$ cat src/rtl/opc6_busctl.sv
// opc6_busctl: arbitrates the shared OPC6 memory/IO bus between the CPU and a DMA requester,
// inserting per-space wait states and generating the CPU clock-enable stall.
module opc6_busctl #(
    parameter int MEM_WAIT = 1,
    parameter int IO_WAIT  = 2
) (
    input  logic        clk,
    input  logic        reset_b,
    input  logic [15:0] cpu_addr,
    input  logic [15:0] cpu_dout,
    input  logic        cpu_rnw,
    input  logic        cpu_vpa,
    input  logic        cpu_vda,
    input  logic        cpu_vio,
    output logic [15:0] cpu_din,
    output logic        cpu_clken,
    input  logic        dma_req,
    input  logic [15:0] dma_addr,
    input  logic        dma_rnw,
    input  logic [15:0] dma_wdata,
    output logic        dma_ack,
    output logic [15:0] dma_rdata,
    output logic [15:0] bus_addr,
    output logic [15:0] bus_wdata,
    input  logic [15:0] bus_rdata,
    output logic        mem_cs_b,
    output logic        io_cs_b,
    output logic        bus_we_b,
    output logic        bus_oe_b
);
    localparam logic [1:0] IDLE    = 2'd0;
    localparam logic [1:0] CPU_ACC = 2'd1;
    localparam logic [1:0] DMA_ACC = 2'd2;
    localparam logic [3:0] MW = 4'(MEM_WAIT);
    localparam logic [3:0] IW = 4'(IO_WAIT);

    logic [1:0]  state_q, state_d;
    logic [3:0]  cnt_q, cnt_d;
    logic        last_dma_q, last_dma_d;
    logic [15:0] addr_q, addr_d, wdata_q, wdata_d, rdata_q, rdata_d;
    logic        rnw_q, rnw_d, io_q, io_d, ack_q;
    logic        cpu_req, cpu_win, acc, done;

    assign cpu_req = cpu_vpa | cpu_vda | cpu_vio;
    // Alternating priority: DMA wins a tie unless it owned the previous access
    assign cpu_win = cpu_req && !(dma_req && !last_dma_q);
    assign acc     = state_q != IDLE;
    assign done    = acc && cnt_q == 4'd0;

    always_comb begin
        state_d    = state_q;
        cnt_d      = cnt_q;
        last_dma_d = last_dma_q;
        addr_d     = addr_q;
        wdata_d    = wdata_q;
        rnw_d      = rnw_q;
        io_d       = io_q;
        rdata_d    = rdata_q;
        if (!acc) begin
            if (cpu_win) begin
                state_d = CPU_ACC;
                cnt_d   = cpu_vio ? IW : MW;
                addr_d  = cpu_addr;
                wdata_d = cpu_dout;
                rnw_d   = cpu_rnw;
                io_d    = cpu_vio;
            end else if (dma_req) begin
                state_d = DMA_ACC;
                cnt_d   = MW;
                addr_d  = dma_addr;
                wdata_d = dma_wdata;
                rnw_d   = dma_rnw;
                io_d    = 1'b0;
            end
        end else if (done) begin
            state_d    = IDLE;
            last_dma_d = state_q == DMA_ACC;
            rdata_d    = (state_q == DMA_ACC && rnw_q) ? bus_rdata : rdata_q;
        end else begin
            cnt_d = cnt_q - 4'd1;
        end
    end

    always_ff @(posedge clk or negedge reset_b) begin
        if (!reset_b) begin
            state_q    <= IDLE;
            cnt_q      <= 4'd0;
            last_dma_q <= 1'b0;
            addr_q     <= 16'h0;
            wdata_q    <= 16'h0;
            rnw_q      <= 1'b1;
            io_q       <= 1'b0;
            rdata_q    <= 16'h0;
            ack_q      <= 1'b0;
        end else begin
            state_q    <= state_d;
            cnt_q      <= cnt_d;
            last_dma_q <= last_dma_d;
            addr_q     <= addr_d;
            wdata_q    <= wdata_d;
            rnw_q      <= rnw_d;
            io_q       <= io_d;
            rdata_q    <= rdata_d;
            ack_q      <= done && state_q == DMA_ACC;
        end
    end

    assign bus_addr  = addr_q;
    assign bus_wdata = wdata_q;
    assign mem_cs_b  = !(acc && !io_q);
    assign io_cs_b   = !(acc && io_q);
    assign bus_oe_b  = !(acc && rnw_q);
    assign bus_we_b  = !(acc && !rnw_q);
    assign cpu_clken = !cpu_req || (state_q == CPU_ACC && cnt_q == 4'd0);
    assign cpu_din   = bus_rdata;
    assign dma_ack   = ack_q;
    assign dma_rdata = rdata_q;
endmodule
$ cat config.mk
export PLATFORM = ihp-sg13g2
export DESIGN_NAME = opc6_busctl
export DESIGN_NICKNAME = d
export VERILOG_FILES = /design/src/rtl/opc6_busctl.sv
export SDC_FILE = /design/constraint.sdc
export NUM_CORES = 1
export LEC_CHECK = 0
export BUFFER_PORTS_ARGS = -buffer_cell sg13g2_buf_1
export CELL_PAD_IN_SITES_DETAIL_PLACEMENT = 0
export CELL_PAD_IN_SITES_GLOBAL_PLACEMENT = 1
export CORE_MARGIN = 35
export CORE_UTILIZATION = 32
export CTS_BUF_LIST = sg13g2_buf_4
export CTS_CLUSTER_DIAMETER = 50
export DETAILED_ROUTE_END_ITERATION = 8
export PLACE_DENSITY = 0.85
export SYNTH_ARGS = -nofsm -noshare
export SYNTH_HDL_FRONTEND = slang
export SYNTH_SLANG_ARGS = --single-unit
export TNS_END_PERCENT = 50
$ cat constraint.sdc
create_clock -name clk -period 1.29 [get_ports clk]
set_clock_uncertainty 0.1 [all_clocks]
set_input_delay 0.3225 -clock clk [delete_from_list [all_inputs] [get_ports clk]]
set_output_delay 0.3225 -clock clk [all_outputs]
set_load 0.02 [all_outputs]
==> impl_results.md, run 1 <==
* Max-fanout violation count at 1
* Register area share after synthesis at 57.7%
* Vias in the first global route at 2,824
* Post-DRT Antenna Nets at 0
* Ports at 158
* Core area at 15,000 µm²
* RSZ-0062 raised after global routing: true
* Syn nets at 368
* CP arrival at 1020 ps
* PD cells at 1160 nW/µm²
* Drt drc at 0
* Min-delay worst type: primary input to flip-flop
* TritonCTS clock tree: built
* Post-DP HPWL at 13,100 µm
* Clock Sink Count at 58
* CTS clock-pin slew for the worst setup and hold paths at 40 ps
* CP Max Fanout at 2
* Period utilisation layout at 112%
* Crit path launch type: flip-flop
* Max VDD drop at 14.6 mV
* Total Routing Usage GR at 5.37%
* Final instance area at 6760 µm²
* Inserted Clock Buffers at 17
* Avg Inst Size Synth at 17.6 µm²
* Setup WS post-layout at -151 ps
* P_leak at 544 nW
* Port buffer count at 157
* N_diodes at 0
* Non-filler cells, final at 490
* Cts hold-fix bufs at 0
* P&R area growth vs syn at 37.4%
* Power share of the combinational group at 38.5%
* Syn Inst Count at 280
* Failing checks: max-fanout violations, negative setup slack
* Average wire per standard cell at 30.9 µm
* Largest net degree at the start of global routing at 17
* Nets at 574
* Post-Place Cells at 454
* Die width at 194 µm
* Synth unique cells at 26
* Crit path launch: cnt_q[0]$_DFFE_PN0P_
* Reg2reg start: cnt_q[0]$_DFFE_PN0P_
* Final Critical Period at 1440 ps
* Crit. End Element: primary output
* Final Hold Fails at 0
* First-pass GRT wire length at 21,500 µm
* Core Rows at 32
* Hold Crit Start: dma_addr[14]
* Drt first pass iters at 4
* Clock power share at 11.7%
* DR vias at 2,531
* Final setup fails at 1
* Skew-Pair Late Insertion Delay at 270 ps
* Seq cells post-synth at 58
* DIE AREA at 37,600 µm²
* Cell Area, Placed at 6330 µm²
* Reg power frac at 49.8%
* Mapped cell area at 4920 µm²
* Outcome: finished, violations left
* Number of antenna violations at the first check in global routing at 0
* Fraction of layout cells with a size suffix above 1 at 13.7%
* Gpl congestion at 0.606
* Routed vias/inst at 5.17
* Starting Density at 32.9%
* Htree depth at 4
* Worst endpoint required time at 870 ps
* YS warnings at 1
* Max-cap viol count at 0
* Filler instances at 941
* Sw frac at 30.7%
* Clock tree buffer depth at 2
* WL final at 15,100 µm
* Final core occ at 45.1%
* Global route overflow at 0
* FMAX at 694 MHz
* Sw Pwr at 2.41 mW
* Root Buffer: buf_4
* DRT iter0 DRCs at 90
* Internal power at 5.43 mW
* Tap Count at 0
* Crit path kind: flip-flop to primary output
* Slew margin rel. at 90.5%
* Worst-Margin Slew at 238 ps
* Slew Viols, Final at 0
* Die Y at 194 µm
==> placed cells by master, fill, tap and decap left out, types with 2 or more instances in the layout <==
| cell | instances |
|---|---|
| a21oi_1 | 35 |
| a22oi_1 | 32 |
| and2_1 | 2 |
| buf_1 | 188 |
| buf_2 | 18 |
| buf_4 | 21 |
| buf_8 | 11 |
| dfrbpq_1 | 52 |
| dfrbpq_2 | 6 |
| inv_1 | 39 |
| mux2_1 | 11 |
| mux2_2 | 6 |
| nand2_1 | 34 |
| nand2b_1 | 3 |
| nor2_1 | 3 |
| nor2b_1 | 4 |
| nor3_1 | 2 |
| nor4_1 | 2 |
| o21ai_1 | 9 |
| or2_1 | 2 |
| or3_1 | 2 |
==> final timing paths <==
check	slack, ps	end	depth (start not counted)
max	-150	cpu_clken	5
min	110	bus_addr[14]$_DFFE_PN0P_	3
min reg2reg	190	last_dma_q$_DFFE_PN0P_	2
max in group asynchronous	530	bus_addr[9]$_DFFE_PN0P_	3
max reg2reg	20	dma_rdata[5]$_DFFE_PN0P_	6
min in group asynchronous	230	bus_wdata[4]$_DFFE_PN0P_	2
==> repair_timing <==
| item | CTS | global route |
|---|---|---|
| pin swaps | 3 | 3 |
| setup buffers | 6 | 8 |
| cloned | 0 | 0 |
| gates resized for setup | 12 | 6 |
| setup endpoints to repair | 11 | 19 |
==> worst max-delay path: stages, from the launching register on <==
cell and delay (ps):
dfrbpq_2 190, nor4_2 170, buf_1 120, nand2_2 40, o21ai_1 90, buf_2 130
==> area by class of cell <==
cell class | count | area (µm²) | share of cell area [%]
clock buffers | 17 | 247 | 3.65
clock inverters | 6 | 32.7 | 0.483
inverters | 33 | 180 | 2.66
multi-input cells | 155 | 1610 | 23.7
repair buffers | 221 | 1850 | 27.3
flip-flops and latches | 58 | 2850 | 42.2
==> synth_stat cells <==
master     n  share of area [%]
mux2_1    11                4.1
nor3_1     2               0.37
a21oi_1   35                6.5
or3_2      1               0.29
o21ai_1    9                1.7
buf_16     1               0.92
nand2_1   35                5.2
buf_8      1               0.48
nor2b_1    4               0.74
a21o_1     1               0.26
and3_1     1               0.26
nor4_1     2               0.44
nor4_2     1               0.44
buf_2      1               0.18
nand3_1    1               0.18
or3_1      2               0.52
inv_1     33                3.6
nor2b_2    1               0.26
buf_1     31                4.6
nor2_1     4               0.59
a22oi_1   32                7.1
dfrbpq_1  58                 58
nand2b_1   3               0.55
and2_1     2               0.37
or2_1      2               0.37
mux2_2     6                2.4
==> per-stage QoR <==
stage | setup slack, ps | TNS [ps] | hold WS [ps] | power [mW]
3_3_place_gp | -51.5 | -710 | 175 | 6.76
2_1_floorplan | 11.0 | 0 | 159 | 5.54
3_5_place_dp | -120 | -2520 | 174 | 6.85
4_1_cts | -169 | -182 | 95.4 | 7.85
6_report | -151 | -151 | 112 | 7.84
5_1_grt | -246 | -613 | 81.1 | 8.34
==> power groups by stage <==
stage	Combinational, mW	Clock [mW]	Sequential (mW)
after floorplan	1.22	0	4.32
after global placement	2.86	0	3.91
after detailed placement	2.92	0	3.92
after CTS	2.99	0.953	3.91
after global routing	3.34	1.03	3.97
final	3.02	0.921	3.90
==> state kept, by name, summed over array words and instances, names as in the netlist <==
signal      count
last_dma_q      1
dma_rdata      16
bus_addr       16
bus_wdata      16
state_q         2
rnw_q           1
io_q            1
dma_ack         1
cnt_q           4
==> per-layer routing <==
layer / part of all wire, % / up-vias / wire length (µm) / global-route usage [%]
Metal1: - / 1400 / - / -
Metal2: 47 / 1125 / 7050 / 11.5
Metal3: 53 / 6 / 8040 / 10.1
Metal4: 0.18 / 0 / 27 / 0
Metal5: 0 / - / 0 / 0
==> cell families after synthesis <==
group | Yosys count | share of synthesized area, %
compound gates | 77 | 15.4
buf+inv | 67 | 9.81
flops | 58 | 57.7
mux | 17 | 6.49
simple gates | 61 | 10.5
Note: power is estimated with default switching activity, not from simulation.
==> inputs of run 2 (changes only) <==
Settings changed: BUFFER_PORTS_ARGS -buffer_cell sg13g2_buf_1 to -buffer_cell sg13g2_buf_2.
==> impl_results.md, run 2 (synthesis gave the netlist of run 1 again) <==
* TritonCTS clock tree: built
* Slew Viols, Final at 0
* Core Rows at 32
* DRT iter0 DRCs at 105
* Crit path launch type: flip-flop
* Commonest non-fill, non-tap cell in the layout: buf_2
* Filler instances at 891
* CP most frequent cell: buf_2
* CP peak stage delay at 190 ps
* Average wire per standard cell at 31.4 µm
* Clock Sink Count at 58
* Die width at 194 µm
* Final setup fails at 1
* Skew-Pair Late Insertion Delay at 270 ps
* Root Buffer: buf_4
* Ports at 158
* Number of antenna violations at the first check in global routing at 0
* Failing checks: max-fanout violations, negative setup slack
* Metal2 Use GR at 11.3%
* Max VDD drop at 13.6 mV
* Fraction of layout cells with a size suffix above 1 at 44.0%
* Drt drc at 0
* Period utilisation layout at 113%
* Final Hold Fails at 0
* Inserted Clock Buffers at 17
* Htree depth at 4
* GR Util Metal3 at 10.4%
* PD cells at 1150 nW/µm²
* Worst endpoint required time at 870 ps
* FMAX at 686 MHz
* Final Critical Period at 1460 ps
* Outcome: finished, violations left
* Nets at 575
* Total negative slack at -168 ps
* Post-DP HPWL at 13,300 µm
* Register area at 2850 µm²
* Port buffer count at 157
* Total Routing Usage GR at 5.41%
* First-pass GRT wire length at 21,600 µm
* Slew margin rel. at 91.8%
* Routed vias/inst at 5.30
* Max-cap viol count at 0
* Crit. End Element: primary output
* Ordered list of cells on the worst path: nor4_2 -> buf_2 -> nand2_2 -> o21ai_1 -> buf_2
* CTS clock-pin slew for the worst setup and hold paths at 40 ps
* Worst-Margin Slew at 206 ps
* WL final at 15,400 µm
* DR vias at 2,601
* Buf/Inv on CP at 2
* Core area at 15,000 µm²
* Slowest CP cell: dfrbpq_2
* RSZ-0062 raised after global routing: true
* Gpl congestion at 0.607
* Tap Count at 0
* Max-fanout violation count at 1
* Post-DRT Antenna Nets at 0
* Largest net degree at the start of global routing at 17
* Setup WS post-layout at -168 ps
* Drt first pass iters at 4
* N_diodes at 0
* Vias in the first global route at 2,873
* Dominant delay contributor by cell family on the critical path: buffers and inverters
* Area occupied by multi-input gates at 1610 µm²
* Most frequent cells in the layout: buf_2, dfrbpq_1, inv_1, buf_1, a21oi_1
* Global route overflow at 0
* DIE AREA at 37,600 µm²
* Clock tree buffer depth at 2
* Hold slack at 119 ps
* P&R area growth vs syn at 43.2%
* CP Max Fanout at 2
* P_leak at 545 nW
* Min-delay worst type: primary input to flip-flop
* Die Y at 194 µm
* Metal4 GRT Util at 0%
* Starting Density at 32.9%
* Gr busiest metal: Metal2
* CP arrival at 1040 ps
* Crit path kind: flip-flop to primary output
## run 2: stage by stage
| stage | cells | setup slack (ps) | total power [mW] | instance area [µm²] | util (%) |
|---|---|---|---|---|---|
| floorplan | 280 | 11.0 | 5.54 | 4920 | - |
| global placement | 458 | -54.2 | 7.04 | 6650 | 44.4 |
| detailed placement | 458 | -89.9 | 7.11 | 6650 | 44.4 |
| CTS | 484 | -182 | 8.09 | 6970 | 46.5 |
| global route | 491 | -238 | 8.57 | 7050 | 47.1 |
| finish | 491 | -168 | 8.07 | 7050 | 47.1 |
## run 2: repair_timing
item                       in CTS  in global routing
pin swaps                       2                  3
setup endpoints to repair       3                 17
cloned                          0                  0
hold buffers                    0                  0
gates resized for setup         8                  5
setup buffers                   3                  8
## run 2: cell type report
| cell class | count | area share (%) |
|---|---|---|
| flip-flops and latches | 58 | 40.4 |
| repair buffers | 222 | 30.3 |
| multi-input cells | 155 | 22.8 |
| clock buffers | 17 | 3.50 |
| inverters | 33 | 2.55 |
| clock inverters | 6 | 0.463 |
## run 2: routing by layer
layer / vias to the layer above / wire length (µm)
Metal1: 1394 / -
Metal2: 1187 / 6950
Metal3: 20 / 8360
Metal4: 0 / 118
Metal5: - / 0
## run 2: path summary, 6_finish.rpt
check                      slack, ps              startpoint                       end  depth (start not counted)
min in group asynchronous        290                 reset_b  bus_wdata[2]$_DFFE_PN0P_                          2
hold reg to reg                  190  last_dma_q$_DFFE_PN0P_    last_dma_q$_DFFE_PN0P_                          2
setup reg to reg                  60    cnt_q[3]$_DFFE_PN0P_  dma_rdata[4]$_DFFE_PN0P_                          6
hold / removal                   120            dma_addr[14]  bus_addr[14]$_DFFE_PN0P_                          3
setup / recovery                -170    cnt_q[3]$_DFFE_PN0P_                 cpu_clken                          5
max in group asynchronous        610                 reset_b   bus_addr[8]$_DFFE_PN0P_                          3
## run 2: tightest hold or removal path: cells and delay by family
family,cells,cell delay (ps)
AOI/OAI and AO/OA,1,40
and+or+nand+nor,1,30
buffers and inverters,1,60
## run 2: where the power goes
group          internal [mW]  switching, mW  total (mW)
clock network          0.491          0.427       0.919
registers               3.63          0.296        3.92
logic                   1.51           1.72        3.23
